$ cat config.mk
export PLATFORM = ihp-sg13g2
export DESIGN_NAME = bounce_gen_flat
export DESIGN_NICKNAME = d
export VERILOG_FILES = /design/src/rtl/bounce_gen_if.sv /design/src/rtl/bounce_gen.sv /design/src/flat_wrapper.sv
export SDC_FILE = /design/constraint.sdc
export NUM_CORES = 1
export LEC_CHECK = 0
export CAP_MARGIN = 5
export CORE_ASPECT_RATIO = 1.75
export CORE_UTILIZATION = 30
export CTS_CLUSTER_DIAMETER = 40
export CTS_CLUSTER_SIZE = 5
export DETAILED_ROUTE_END_ITERATION = 10
export DONT_BUFFER_PORTS = 1
export PLACE_DENSITY_LB_ADDON = 0.12
export SETUP_SLACK_MARGIN = 0.1
export SYNTH_ARGS = -nofsm -noshare
export SYNTH_HDL_FRONTEND = slang
export SYNTH_SLANG_ARGS = --single-unit
$ cat constraint.sdc
create_clock -name clk -period 1.5 [get_ports clk]
set_clock_uncertainty 0.15 [all_clocks]
set_input_delay 0 -clock clk [delete_from_list [all_inputs] [get_ports clk]]
set_output_delay 0 -clock clk [all_outputs]
set_load 0.01 [all_outputs]
$ cat src/rtl/bounce_gen_if.sv
// rtl/bounce_gen_if.sv - level request / bouncing output bundle for bounce_gen
interface bounce_gen_if;
   logic       level_in;
   logic       data_out;
   logic       busy;
   logic       settled;
   logic [3:0] toggle_cnt;

   modport master (
      output level_in,
      input  data_out,
      input  busy,
      input  settled,
      input  toggle_cnt
   );

   modport slave (
      input  level_in,
      output data_out,
      output busy,
      output settled,
      output toggle_cnt
   );
endinterface

$ cat src/rtl/bounce_gen.sv
// rtl/bounce_gen.sv - contact-bounce emulator: glitch burst then settle hold
// Define BOUNCE_GEN_FIXED_EN for deterministic mode (no LFSR, k=MAX_PAIRS, interval=TOGGLE_MIN).
module bounce_gen #(
   parameter int          MAX_PAIRS     = 5,
   parameter int          TOGGLE_MIN    = 4,
   parameter int          IW            = 4,
   parameter int          SETTLE_CYCLES = 65536,
   parameter logic [15:0] LFSR_SEED     = 16'hACE1
) (
   input logic         clk,
   input logic         rst_n,
   bounce_gen_if.slave bus
);
   localparam int              ICW         = $clog2(TOGGLE_MIN + (1 << IW));
   localparam int              SCW         = $clog2(SETTLE_CYCLES);
   localparam logic [SCW-1:0]  SETTLE_LOAD = SCW'(SETTLE_CYCLES - 1);
   localparam logic [2:0]      MAXP        = 3'(MAX_PAIRS);

   typedef enum logic [1:0] {IDLE, BOUNCE, SETTLE} state_t;

   state_t         state, state_nx;
   logic           data_q, data_nx;
   logic           target_q, target_nx;
   logic           busy_q;
   logic           settled_q, settled_nx;
   logic [3:0]     tcnt_q, tcnt_nx;
   logic [3:0]     rem_q, rem_nx;
   logic [ICW-1:0] ivl_q, ivl_nx;
   logic [SCW-1:0] stl_q, stl_nx;

   logic [2:0]     k;
   logic [ICW-1:0] ivl_load;
   logic           start;
   logic           ivl_zero;
   logic           stl_zero;

`ifdef BOUNCE_GEN_FIXED_EN
   assign k        = MAXP;
   assign ivl_load = ICW'(TOGGLE_MIN - 1);
`else
   localparam logic [15:0] SEED = (LFSR_SEED == 16'h0000) ? 16'h0001 : LFSR_SEED;

   logic [15:0] lfsr;

   // Galois form of x^16+x^14+x^13+x^11+1; free-running in every state
   always_ff @(posedge clk or negedge rst_n) begin
      if (!rst_n)
         lfsr <= SEED;
      else
         lfsr <= {1'b0, lfsr[15:1]} ^ (lfsr[0] ? 16'hB400 : 16'h0000);
   end

   assign k        = (lfsr[2:0] > MAXP) ? MAXP : lfsr[2:0];
   assign ivl_load = ICW'(TOGGLE_MIN - 1) + ICW'(lfsr[IW+2:3]);
`endif

   assign start    = (bus.level_in != data_q);
   assign ivl_zero = (ivl_q == '0);
   assign stl_zero = (stl_q == '0);

   always_ff @(posedge clk or negedge rst_n) begin
      if (!rst_n) begin
         state     <= IDLE;
         data_q    <= 1'b0;
         target_q  <= 1'b0;
         busy_q    <= 1'b0;
         settled_q <= 1'b0;
         tcnt_q    <= 4'd0;
         rem_q     <= 4'd0;
         ivl_q     <= '0;
         stl_q     <= '0;
      end else begin
         state     <= state_nx;
         data_q    <= data_nx;
         target_q  <= target_nx;
         busy_q    <= (state_nx != IDLE);
         settled_q <= settled_nx;
         tcnt_q    <= tcnt_nx;
         rem_q     <= rem_nx;
         ivl_q     <= ivl_nx;
         stl_q     <= stl_nx;
      end
   end

   always_comb begin
      state_nx = state;
      case (state)
         IDLE:    if (start) state_nx = (k != 3'd0) ? BOUNCE : SETTLE;
         BOUNCE:  if (ivl_zero && rem_q == 4'd1) state_nx = SETTLE;
         SETTLE:  if (stl_zero) state_nx = IDLE;
         default: state_nx = IDLE;
      endcase
   end

   always_comb begin
      data_nx    = data_q;
      target_nx  = target_q;
      settled_nx = 1'b0;
      tcnt_nx    = tcnt_q;
      rem_nx     = rem_q;
      ivl_nx     = ivl_q;
      // Settle counter is preloaded outside SETTLE so it is ready on entry
      stl_nx     = SETTLE_LOAD;
      case (state)
         IDLE: begin
            if (start) begin
               data_nx   = ~data_q;
               target_nx = bus.level_in;
               tcnt_nx   = 4'd1;
               rem_nx    = {k, 1'b0};
               ivl_nx    = ivl_load;
            end
         end
         BOUNCE: begin
            if (ivl_zero) begin
               data_nx = ~data_q;
               tcnt_nx = (tcnt_q == 4'hF) ? tcnt_q : tcnt_q + 4'd1;
               rem_nx  = rem_q - 4'd1;
               ivl_nx  = ivl_load;
            end else begin
               ivl_nx  = ivl_q - ICW'(1);
            end
         end
         SETTLE: begin
            data_nx    = target_q;
            settled_nx = stl_zero;
            stl_nx     = stl_zero ? stl_q : stl_q - SCW'(1);
         end
         default: ;
      endcase
   end

   assign bus.data_out   = data_q;
   assign bus.busy       = busy_q;
   assign bus.settled    = settled_q;
   assign bus.toggle_cnt = tcnt_q;
endmodule

$ cat src/flat_wrapper.sv
// flat-port wrapper written by rule: the top's interface ports become plain ports
module bounce_gen_flat 
#(
   parameter int          MAX_PAIRS     = 5,
   parameter int          TOGGLE_MIN    = 4,
   parameter int          IW            = 4,
   parameter int          SETTLE_CYCLES = 65536,
   parameter logic [15:0] LFSR_SEED     = 16'hACE1
)
  (clk, rst_n, bus_level_in, bus_data_out, bus_busy, bus_settled, bus_toggle_cnt);
  bounce_gen_if bus_i ();
  input logic clk;
  input logic rst_n;
  input wire logic [$bits(bus_i.level_in)-1:0] bus_level_in;
  output wire logic [$bits(bus_i.data_out)-1:0] bus_data_out;
  output wire logic [$bits(bus_i.busy)-1:0] bus_busy;
  output wire logic [$bits(bus_i.settled)-1:0] bus_settled;
  output wire logic [$bits(bus_i.toggle_cnt)-1:0] bus_toggle_cnt;
  assign bus_i.level_in = bus_level_in;
  assign bus_data_out = bus_i.data_out;
  assign bus_busy = bus_i.busy;
  assign bus_settled = bus_i.settled;
  assign bus_toggle_cnt = bus_i.toggle_cnt;
  bounce_gen #(.MAX_PAIRS(MAX_PAIRS), .TOGGLE_MIN(TOGGLE_MIN), .IW(IW), .SETTLE_CYCLES(SETTLE_CYCLES), .LFSR_SEED(LFSR_SEED)) u_core (.clk(clk), .rst_n(rst_n), .bus(bus_i));
endmodule
# Yosys cells after proc, flatten, opt, wreduce, memory -nomap -nowiden
# Index checks and enable logic that the tools add are counted.
# word_totals
romBits	0
ram_bits	0
elab_cells	63
mem_count	0
out_inout_bits	7
ff_bits	51
input_bits	3
latch_bits	0
# op_classes
eq_ne	9
n_lt_le_gt_ge	1
n_div	0
n_bitwise	2
addsub	5
reduce_logical	13
shift	0
multipliers	0
mux	23
# op_table
cell	count
16-bit 2-to-1 mux	3
4-bit 2-to-1 mux	5
16-bit logical NOT	1
4-bit case mux with 2 select lines	2
16-bit by 1-bit subtractor with 16-bit output (second input constant)	1
15-bit by 16-bit XOR with 16-bit output	1
5-bit 2-to-1 mux	2
5-bit case mux with 2 select lines	1
2-bit 2-to-1 mux	4
2-bit case mux with 3 select lines	1
3-bit AND reduction	2
3-bit nonzero test	2
2-bit by 4-bit adder with 5-bit output (first input constant)	1
5-bit logical NOT	1
5-bit by 1-bit subtractor with 5-bit output (second input constant)	1
4-bit by 1-bit adder with 4-bit output (second input constant)	1
4-bit by 1-bit equality test with 1-bit output (second input constant)	1
4-bit equality test (second input constant)	1
2-bit by 1-bit inequality test with 1-bit output (second input constant)	2
2-bit inequality test (second input constant)	2
2-bit AND reduction	2
4-bit AND reduction	1
2-bit nonzero test	2
4-bit by 1-bit subtractor with 4-bit output (second input constant)	1
10 further kinds	12

# Longest topological paths before layout
# Gate-level depths: netlist (run 1).
# logic_depth
depth_word	7
depth_mapped	6

# Worst setup path before layout (run 1)
# No wires, ideal clock.
# synth_path
kind	reg-to-reg
startpoint	reg u_core.ivl_q[2]
endpoint	reg u_core.tcnt_q[0] (netlist: u_core.bus.toggle_cnt[0])
synth_period_minus_slack_ns	1.274
stages_incl_launch_ff	6
path_buffers	1
arrival_ns	1.002
slack_ns	0.226
path_cell_list	dfrbpq_1 or4_1 nor3_2 or2_1 buf_8 mux2_1
# synth_via
elab_chain_cells	3
# synth_lines
element	line	source
start, declared	bounce_gen.sv:28	logic [ICW-1:0] ivl_q, ivl_nx;
start signal, assigned	bounce_gen.sv:80	ivl_q <= ivl_nx;
5-bit logical NOT	bounce_gen.sv:58	assign ivl_zero = (ivl_q == '0);
2-bit by 1-bit inequality test with 1-bit output (no source line)	n/a	
4-bit AND reduction (no source line)	n/a	
end signal, assigned	bounce_gen.sv:78	tcnt_q <= tcnt_nx;
end, declared	bounce_gen.sv:26	logic [3:0] tcnt_q, tcnt_nx;
# No other way between the ends.
# A chain may end at the register's enable or synchronous reset.

# Worst setup path after layout (run 1)
# layout_path
startpoint	reg u_core.stl_q[8]
endpoint	reg u_core.stl_q[12]
# layout_via
elab_chain_cells	3
elab_cells_between_ends	5
# layout_lines
element	line	source
start, declared	bounce_gen.sv:29	logic [SCW-1:0] stl_q, stl_nx;
start signal, assigned	bounce_gen.sv:81	stl_q <= stl_nx;
16-bit by 1-bit subtractor with 16-bit output	bounce_gen.sv:127	stl_nx = stl_zero ? stl_q : stl_q - SCW'(1);
16-bit 2-to-1 mux	bounce_gen.sv:127	
16-bit 2-to-1 mux	bounce_gen.sv:104	case (state)
# Several ways; a longest one is shown, not always the timed one. The select of a mux whose other input is x is not followed.

==> results of run 1 <==
-- logic make-up after synthesis --
kind of cell / Yosys count / share of synthesized area
AND/OR/NAND/NOR: 86 / 0.193
flip-flops: 51 / 0.588
AO/OA/AOI/OAI: 57 / 0.129
XOR/XNOR: 7 / 0.0239
buffers and inverters: 25 / 0.0397
multiplexers: 6 / 0.0260
-- power by group --
part | switching [mW] | internal (mW)
sequential | 0.137 | 2.01
clock | 0.346 | 0.452
combinational | 0.276 | 0.249
total | 0.759 | 2.71
-- through the flow --
stage	power [mW]	hold slack (ps)	utilization	setup slack [ps]	instance area, um^2
2_1_floorplan	2.53	-55.5	-	226	4250
3_3_place_gp	2.67	-48.6	0.312	199	4310
3_5_place_dp	2.67	-38.8	0.312	164	4310
4_1_cts	3.49	-222	0.330	161	4570
5_1_grt	3.65	50.0	0.336	145	4650
6_report	3.47	38.2	0.336	234	4650
-- state kept, by name (all words and copies together) (netlist names) --
| register | cells |
|---|---|
| u_core.bus.busy | 1 |
| u_core.rem_q | 4 |
| u_core.bus.data_out | 1 |
| u_core.stl_q | 16 |
| u_core.state | 2 |
| u_core.lfsr | 16 |
| u_core.target_q | 1 |
| u_core.bus.toggle_cnt | 4 |
| u_core.bus.settled | 1 |
| u_core.ivl_q | 5 |
-- metal layers --
metal,GRT usage,part of all wire,vias to the layer above,routed length [um]
Metal3,0.0607,0.36,6,2690
Metal5,0,0,-,0
Metal1,-,-,911,-
Metal4,0,0.015,0,111
Metal2,0.138,0.63,805,4690
-- what timing repair did --
action,in CTS,in global routing
hold buffers,1,2
hold endpoints to repair,53,51
setup endpoints to repair,0,13
gates resized for setup,0,1
setup buffers,0,1
-- worst reg2reg max path, stage by stage (launching register included) --
cell      delay (ps)
dfrbpq_1         190
nor4_1           200
nand4_1          160
buf_2            120
buf_2            120
or4_1            170
nand3_1           40
-- cell usage in the layout, fill, tap and decap left out, drive strengths merged, types with 5 or more instances in the layout --
cell | netlist | routed
nor2 | 13 | 13
buf | 7 | 29
o21ai | 30 | 30
mux2 | 6 | 6
a22oi | 5 | 5
or2 | 10 | 10
and2 | 5 | 5
nor3 | 12 | 12
xor2 | 5 | 5
a21oi | 17 | 17
nand2b | 6 | 6
nand2 | 11 | 11
dfrbpq | 51 | 51
inv | 18 | 23
or4 | 6 | 6
nand3 | 8 | 8
-- area by class of cell --
class	count	area share
clock buffer	9	0.0456
clock inverter	5	0.00585
multi-input combinational	156	0.342
inverter	18	0.0211
sequential	51	0.537
timing repair buffer	22	0.0480
-- worst paths after layout --
kind / startpoint / slack (ps) / end / cells past startpoint
worst max-delay path: u_core.stl_q[8] / 230 / u_core.stl_q[12] / 6
worst min-delay path: bus_level_in / 40 / u_core.bus.toggle_cnt[3] / 3
worst max register to register: u_core.stl_q[8] / 230 / u_core.stl_q[12] / 6
worst min register to register: u_core.lfsr[9] / 40 / u_core.lfsr[8] / 0
max in group asynchronous: rst_n / 800 / u_core.ivl_q[1] / 2
min in group asynchronous: rst_n / 350 / u_core.bus.toggle_cnt[1] / 2
==> results by group, run 1 <==
Synth
  – Seq/Total Area, Yosys: 0.588
  – Distinct cells, synth: 31
  – Avg Inst Size Synth: 18.3 um^2
  – Top cell type's share of synthesized area: 0.588
  – Syn nets: 235
  – Most numerous cell in the Yosys netlist: dfrbpq_1
  – Largest area contributor in the netlist: dfrbpq_1
  – Mapped Cells: 232
  – Register bit total from synthesis: 51
  – Area contributors post-synth: dfrbpq_1 (59%), o21ai_1 (6.4%), a21oi_1 (3.6%), nor3_1 (2.3%), inv_1 (2.3%)
  – Ys flop type: dfrbpq_1
  – Synth warn: 1
  – Post-synth top cells: dfrbpq_1 (51), o21ai_1 (30), inv_1 (18)
  – Post-Syn Area: 4250 um^2

Power
  – Worst VDD drop: 4430 uV
  – Leakage: 591 nW
  – PwrDens: 747 nW/um^2

Clock network
  – CTS max path bufs: 2
  – Root Buffer: buf_8
  – Total CTS buffers: 9
  – CTS sink count: 51
  – Worst skew pair latency: 180 ps
  – Worst-path clk slew: 30 ps
  – CTS tree: done
  – Total number of H-tree levels: 3

Critical path
  – Worst EP arrival: 1170 ps
  – CP delay by family, top: simple AND/OR/NAND/NOR gates
  – Buf/Inv on CP: 2
  – Cell mode on critical path: buf_2
  – Peak fanout along the critical path: 8
  – Crit path launch type: flop
  – CP Data Required Time: 1410 ps
  – Worst path cell trace: nor4_1, nand4_1, buf_2, buf_2, or4_1, nand3_1
  – Slowest-stage cell, CP: nor4_1
  – Worst stage delay on the critical path: 200 ps
  – WS Path Type: reg -> reg
  – CP endpoint kind: flop

Finish
  – Total Nets Final: 261
  – Reg area: 2500 um^2
  – Multi-input gate area: 1590 um^2
  – Final Non-Filler Cells: 261
  – N_diodes: 0
  – Share of layout cells above drive strength 1: 0.0728
  – Area grow syn2layout: 9.48%
  – Fillers: 915

STA
  – Rel. slew slack: 0.866
  – RSZ-0062 raised after global routing: false
  – Final hold vios: 0
  – Max-fanout violation count: 1
  – Max-slew violations: 0
  – Final setup fails: 0
  – Min Tclk post-route: 1270 ps
  – Setup TNS: 0 ps
  – Tcrit/Tclk final: 0.844
  – F_max: 790 MHz
  – Worst Tran Pin Value: 337 ps

Route
  – ANT nets after route: 0
  – Vias per cell: 6.60
  – 1st-iter DRT viols: 77
  – WL final: 7490 um
  – First-pass detailed-route iteration total: 4
  – Vias after detailed routing: 1,722
  – Remaining DRCs: 0
  – Wirelength per Cell: 28.7 um

Hold path
  – Hold Path Class: in -> reg

Place
  – Placed insts: 243
  – Number of buffers added on ports: 0
  – Routability Congestion: 0.438
  – Detail Placement HPWL: 5150 um

Floorplanning
  – Tap Cells: 0
  – Top-Level Pins: 10
  – Cell row count: 41
  – Die Ht: 192 um
  – Initial Util: 0.307
  – Die area: 24,000 um^2
  – DIE WIDTH: 125 um
  – Core Box Area: 13,800 um^2

Global routing
  – First-pass GRT wire length: 11,900 um
  – Initial antenna violation count: 0
  – GR Util All Layers: 0.0470
  – Global route total overflow: 0
  – Number of global-route vias before repair: 1,802
  – Largest net degree at the start of global routing: 52

Job
  – Max_cap viols: 0

Outcome
  – Outcome: complete, but fails checks
  – Failing checks: fanout limit
No activity file was read; power rests on OpenSTA's default activity.
==> run 2, diff against run 1 <==
Settings changed: ABC_AREA set to 1.
Clock period 1.5 ns to 1.3 ns, I/O delays scaled along.
==> run 2 against run 1 <==
The run ends with fanout limit, setup timing unresolved. Power increased by 25%. Critical path depth increased by 3. Synthesized area decreased by 5.1%. Hold slack improved by 5.8 ps. Sequential share of layout area decreased by 2.7 points. Sequential power increased by 15%. Routed wire length decreased by 14%. Utilization increased by 3.6 points. Worst setup slack got worse by 250 ps. Maximum frequency decreased by 4.0%. Combinational power increased by 82%. Synthesized cell count unchanged. Critical path type unchanged. Largest cell class unchanged. Largest power group unchanged. Highest routed layer unchanged.
==> results by group, run 2 <==
Outcome
  – Outcome: complete, but fails checks
  – Failing checks: fanout limit, setup timing

Clock network
  – Total CTS buffers: 9
  – CTS sink count: 51
  – Worst skew pair latency: 180 ps
  – CTS tree: done
  – Worst-path clk slew: 30 ps
  – CTS max path bufs: 2
  – Total number of H-tree levels: 3
  – Root Buffer: buf_8

Route
  – ANT nets after route: 0
  – Remaining DRCs: 0
  – 1st-iter DRT viols: 97
  – Wirelength per Cell: 21.7 um
  – Vias per cell: 5.60
  – Vias after detailed routing: 1,664
  – WL final: 6450 um
  – First-pass detailed-route iteration total: 4

Synth
  – Ys flop type: dfrbpq_1
  – Seq/Total Area, Yosys: 0.620
  – Most numerous cell in the Yosys netlist: dfrbpq_1
  – Register bit total from synthesis: 51
  – Post-Syn Area: 4030 um^2
  – Avg Inst Size Synth: 17.4 um^2
  – Synth warn: 1
  – Distinct cells, synth: 22
  – Mapped Cells: 232
  – Post-synth top cells: dfrbpq_1 (51), inv_1 (38), a21oi_1 (34)
  – Largest area contributor in the netlist: dfrbpq_1
  – Area contributors post-synth: dfrbpq_1 (62%), a21oi_1 (7.7%), inv_1 (5.1%), o21ai_1 (4.7%), nor2_1 (3.4%)
  – Syn nets: 235
  – Top cell type's share of synthesized area: 0.620

Critical path
  – Worst EP arrival: 1220 ps
  – CP Data Required Time: 1200 ps
  – Peak fanout along the critical path: 6
  – WS Path Type: reg -> reg
  – Crit path launch type: flop
  – CP endpoint kind: flop
  – Worst stage delay on the critical path: 180 ps
  – FF-to-FF End: u_core.stl_q[10]
  – Worst reg2reg startpoint: u_core.stl_q[4]
  – Critical Path End: u_core.stl_q[10]
  – Slowest-stage cell, CP: dfrbpq_1
  – R2r setup slk: -20 ps
  – CP Launch Point: u_core.stl_q[4]
  – R2R depth: 9
  – Worst path cell trace: inv_2, nand2b_1, nor3_2, nand3_1, nor3_2, nand3_1, nor2_2, buf_2, a21oi_1

Finish
  – Most frequent cells in the layout: dfrbpq_1 (48), buf_1 (36), inv_1 (35), a21oi_1 (26), o21ai_1 (21)
  – Post-layout util: 0.372
  – Total Nets Final: 297
  – Reg area: 2500 um^2
  – Finished Cell Area: 4910 um^2
  – Most common cell after layout, fill and taps aside: dfrbpq_1
  – Multi-input gate area: 1400 um^2
  – Share of layout cells above drive strength 1: 0.229
  – Regs by FF count: u_core.lfsr: 16 flops, u_core.stl_q: 16 flops, u_core.ivl_q: 5 flops
  – Area grow syn2layout: 21.9%
  – Fillers: 852
  – N_diodes: 0

STA
  – Tcrit/Tclk final: 1.02
  – Setup TNS: -159 ps
  – Max-slew violations: 0
  – Final worst slack: -19.6 ps
  – Rel. slew slack: 0.917
  – F_max: 758 MHz
  – Min Tclk post-route: 1320 ps
  – Final setup fails: 12
  – Final Hold Slack: 44.0 ps
  – RSZ-0062 raised after global routing: true
  – Max-fanout violation count: 1
  – Worst Tran Pin Value: 207 ps
  – Final hold vios: 0

Floorplanning
  – Die area: 23,100 um^2
  – Cell row count: 40
  – Core Box Area: 13,200 um^2
  – Top-Level Pins: 10
  – Tap Cells: 0
  – Die Ht: 188 um
  – Initial Util: 0.305
  – DIE WIDTH: 123 um

Place
  – Number of buffers added on ports: 0
  – Detail Placement HPWL: 4360 um
  – Routability Congestion: 0.439
  – Placement Cell Area: 4250 um^2

Global routing
  – Initial antenna violation count: 0
  – First-pass GRT wire length: 10,500 um
  – GR Util All Layers: 0.0413
  – Global route total overflow: 0
  – Largest net degree at the start of global routing: 52
  – Number of global-route vias before repair: 1,740

Power
  – PwrDens: 883 nW/um^2
  – Leakage: 541 nW
  – Worst VDD drop: 4780 uV
  – Final Total Pwr: 4.34 mW

Job
  – Max_cap viols: 0

Hold path
  – Hold Path Class: reg -> reg
==> run 2: routing by layer <==
| layer | GRT usage | up-vias | wire length (um) |
|---|---|---|---|
| Metal3 | 0.0534 | 14 | 2240 |
| Metal5 | 0 | - | 0 |
| Metal1 | - | 928 | - |
| Metal2 | 0.121 | 722 | 4130 |
| Metal4 | 0 | 0 | 81 |
==> run 2: what timing repair did <==
item                                   CTS  global route
setup buffers                           16             7
hold buffers                             1             2
setup endpoints to repair               31            35
endpoints found under the hold margin   53            51
cloned                                   0             0
gates resized for setup                 26            16
pin swaps                               11             8
==> run 2: layout make-up <==
| type | instances | area share |
|---|---|---|
| repair buffers | 53 | 0.108 |
| multi-input cells | 140 | 0.285 |
| flip-flops and latches | 51 | 0.510 |
| inverters | 39 | 0.0487 |
| clock buffers | 9 | 0.0432 |
| clock inverters | 5 | 0.00554 |
==> run 2: logic make-up after synthesis <==
family | Yosys count | share of synthesized area
flops | 51 | 0.620
mux | 1 | 0.00450
buf+inv | 41 | 0.0608
simple gates | 72 | 0.153
compound gates | 62 | 0.144
xor+xnor | 5 | 0.0180
==> run 2: where the power goes <==
group	internal [mW]	switching, mW
registers	2.35	0.117
logic	0.468	0.488
clock network	0.521	0.392
total	3.34	0.997
==> run 2: worst min path at each step <==
stage | startpoint | cells after the start | to
finish | u_core.lfsr[7] | 0 | u_core.lfsr[6]
global route | u_core.lfsr[9] | 0 | u_core.lfsr[8]
CTS | rst_n | 0 | u_core.bus.toggle_cnt[1]
detailed placement | rst_n | 0 | u_core.bus.toggle_cnt[1]
global placement | rst_n | 0 | u_core.bus.toggle_cnt[1]
floorplan | rst_n | 0 | u_core.bus.busy
==> run 2: per-stage QoR <==
step,worst slack [ps],std cells
after floorplan,-104,232
after global placement,9.60,257
after detailed placement,-2.06,257
after CTS,-7.40,288
after global routing,-133,297
final,-19.6,297
==> run 2: critical path, delay by kind of cell, from the launching register on <==
kind,cells,cell delay (ps)
AOI/OAI and AO/OA,1,40
buffers and inverters,2,170
DFF,1,180
and+or+nand+nor,6,670
==> run 3, diff against run 2 <==
Settings changed: CELL_PAD_IN_SITES_DETAIL_PLACEMENT set to 1, CELL_PAD_IN_SITES_GLOBAL_PLACEMENT set to 2.
==> run 3 against run 2 <==
The run still ends with fanout limit, setup timing unresolved. Global-route usage is 0.67 points higher. Cell area is 4.4% higher. Worst setup slack worse by 72 ps. Utilization is 1.6 points higher. Register-to-register slack worse by 70 ps. Final cell count is 8.1% higher. Hold slack worse by 4.3 ps. Clock power is 0.9% higher. Non-clock buffer count is 24 higher. Largest cell class unchanged.
==> results by group, run 3 (synthesis results as in run 2) <==
Outcome
  – Outcome: complete, but fails checks
  – Failing checks: fanout limit, setup timing

STA
  – Tcrit/Tclk final: 1.07
  – F_max: 719 MHz
  – Final worst slack: -91.3 ps
  – Final Hold Slack: 39.7 ps
  – Min Tclk post-route: 1390 ps
  – Max-fanout violation count: 1
  – Final setup fails: 13
  – Worst Tran Pin Value: 224 ps
  – Rel. slew slack: 0.910
  – RSZ-0062 raised after global routing: true
  – Final hold vios: 0
  – Max-slew violations: 0

Route
  – Wirelength per Cell: 23.3 um
  – Metal2 Wirelength: 4890 um
  – Remaining DRCs: 0
  – WL Metal4: 60 um
  – First-pass detailed-route iteration total: 4
  – WL final: 7480 um
  – Metal3 routed WL: 2530 um
  – ANT nets after route: 0
  – 1st-iter DRT viols: 60
  – Vias after detailed routing: 1,735
  – Vias per cell: 5.40

Clock network
  – CTS sink count: 51
  – Root Buffer: buf_8
  – Worst skew pair latency: 180 ps
  – Worst-path clk slew: 30 ps
  – Total number of H-tree levels: 3
  – CTS max path bufs: 2
  – CTS tree: done
  – Total CTS buffers: 9

Critical path
  – Crit path launch type: flop
  – WS Path Type: reg -> reg
  – Buf/Inv on CP: 13
  – Worst EP arrival: 1290 ps
  – Cell mode on critical path: buf_1
  – CP Data Required Time: 1200 ps
  – Worst reg2reg startpoint: u_core.ivl_q[0]
  – CP endpoint kind: flop
  – Worst path cell trace: inv_2, buf_1, buf_1, buf_1, buf_1, buf_1, buf_1, buf_1, buf_2, buf_2, buf_2, buf_2, buf_1, o21ai_1
  – Peak fanout along the critical path: 2
  – CP Launch Point: u_core.ivl_q[0]
  – Slowest-stage cell, CP: dfrbpq_2
  – Worst stage delay on the critical path: 190 ps
  – CP delay by family, top: buffers and inverters

Power
  – Leakage: 507 nW
  – Worst VDD drop: 5620 uV
  – PwrDens: 874 nW/um^2

Job
  – Max_cap viols: 0

Place
  – Dpl ws: -21.8 ps
  – Detail Placement HPWL: 4980 um
  – Routability Congestion: 0.457
  – Number of buffers added on ports: 0
  – Placement Cell Area: 4310 um^2

Floorplanning
  – Tap Cells: 0
  – Cell row count: 40
  – Die Ht: 188 um
  – DIE WIDTH: 123 um
  – Top-Level Pins: 10
  – Die area: 23,100 um^2
  – Initial Util: 0.305
  – Core Box Area: 13,200 um^2

Finish
  – Area grow syn2layout: 27.2%
  – Total Nets Final: 321
  – Most frequent cells in the layout: buf_1 (58), dfrbpq_1 (47), inv_1 (37), o21ai_1 (21), a21oi_1 (20)
  – Most common cell after layout, fill and taps aside: buf_1
  – Share of layout cells above drive strength 1: 0.234
  – N_diodes: 0
  – Regs by FF count: u_core.lfsr: 16 flops, u_core.stl_q: 16 flops, u_core.ivl_q: 5 flops
  – Fillers: 933
  – Finished Cell Area: 5130 um^2

Global routing
  – Number of global-route vias before repair: 1,909
  – Largest net degree at the start of global routing: 52
  – GR Util All Layers: 0.0479
  – Global route total overflow: 0
  – First-pass GRT wire length: 12,300 um
  – Initial antenna violation count: 0

Hold path
  – Hold Path Class: reg -> reg
  – HP Start: u_core.lfsr[7]
run 3: routing by layer:
metal   vias up  global-route usage  share of wire
Metal2      755               0.142           0.65
Metal4        0                   0         0.0080
Metal3        6              0.0603           0.34
Metal1      974                   -              -
Metal5        -                   0              0
run 3: worst paths after layout:
kind,to,cells after the start,slack (ps)
max reg2reg,u_core.ivl_q[0],14,-90
min,u_core.lfsr[6],0,40
min in group asynchronous,u_core.rem_q[1],2,350
max in group asynchronous,u_core.stl_q[15],2,620
max,u_core.ivl_q[0],14,-90
min reg2reg,u_core.lfsr[6],0,40
run 3: what timing repair did:
item / 4_1_cts / 5_1_grt
pin swaps: 12 / 5
hold buffers: 1 / 2
gates cloned: 0 / 0
gates resized for setup: 31 / 18
setup endpoints to repair: 35 / 35
hold endpoints to repair: 52 / 51
setup buffers: 30 / 7
run 3: power breakdown:
| group | total [mW] | internal [mW] | switching [mW] |
|---|---|---|---|
| Sequential | 2.46 | 2.35 | 0.108 |
| Clock | 0.922 | 0.521 | 0.400 |
| Combinational | 1.10 | 0.545 | 0.554 |
| Total | 4.48 | 3.42 | 1.06 |
run 3: area by class of cell:
class	count	area, um^2	area share
clock buffers	9	212	0.0414
inverters	39	232	0.0453
flip-flops and latches	51	2510	0.489
repair buffers	77	717	0.140
multi-input cells	140	1430	0.280
clock inverters	5	27.2	0.00531
run 3: worst reg2reg max path: stages (launching register included):
cell and delay, ps:
dfrbpq_2 190, inv_2 30, buf_1 70, buf_1 60, buf_1 60, buf_1 70
buf_1 70, buf_1 60, buf_1 70, buf_2 80, buf_2 70, buf_2 70
buf_2 70, buf_1 60, o21ai_1 90
run 3: through the flow:
step                      utilization  cells  setup TNS (ps)  total power [mW]
after CTS                       0.374    312            -331              4.40
after floorplan                     -    232           -1040              2.92
final                           0.388    321            -261              4.48
after global placement          0.326    267          -0.251              3.17
after detailed placement        0.326    267            -174              3.18
after global routing            0.388    321           -3260              4.72
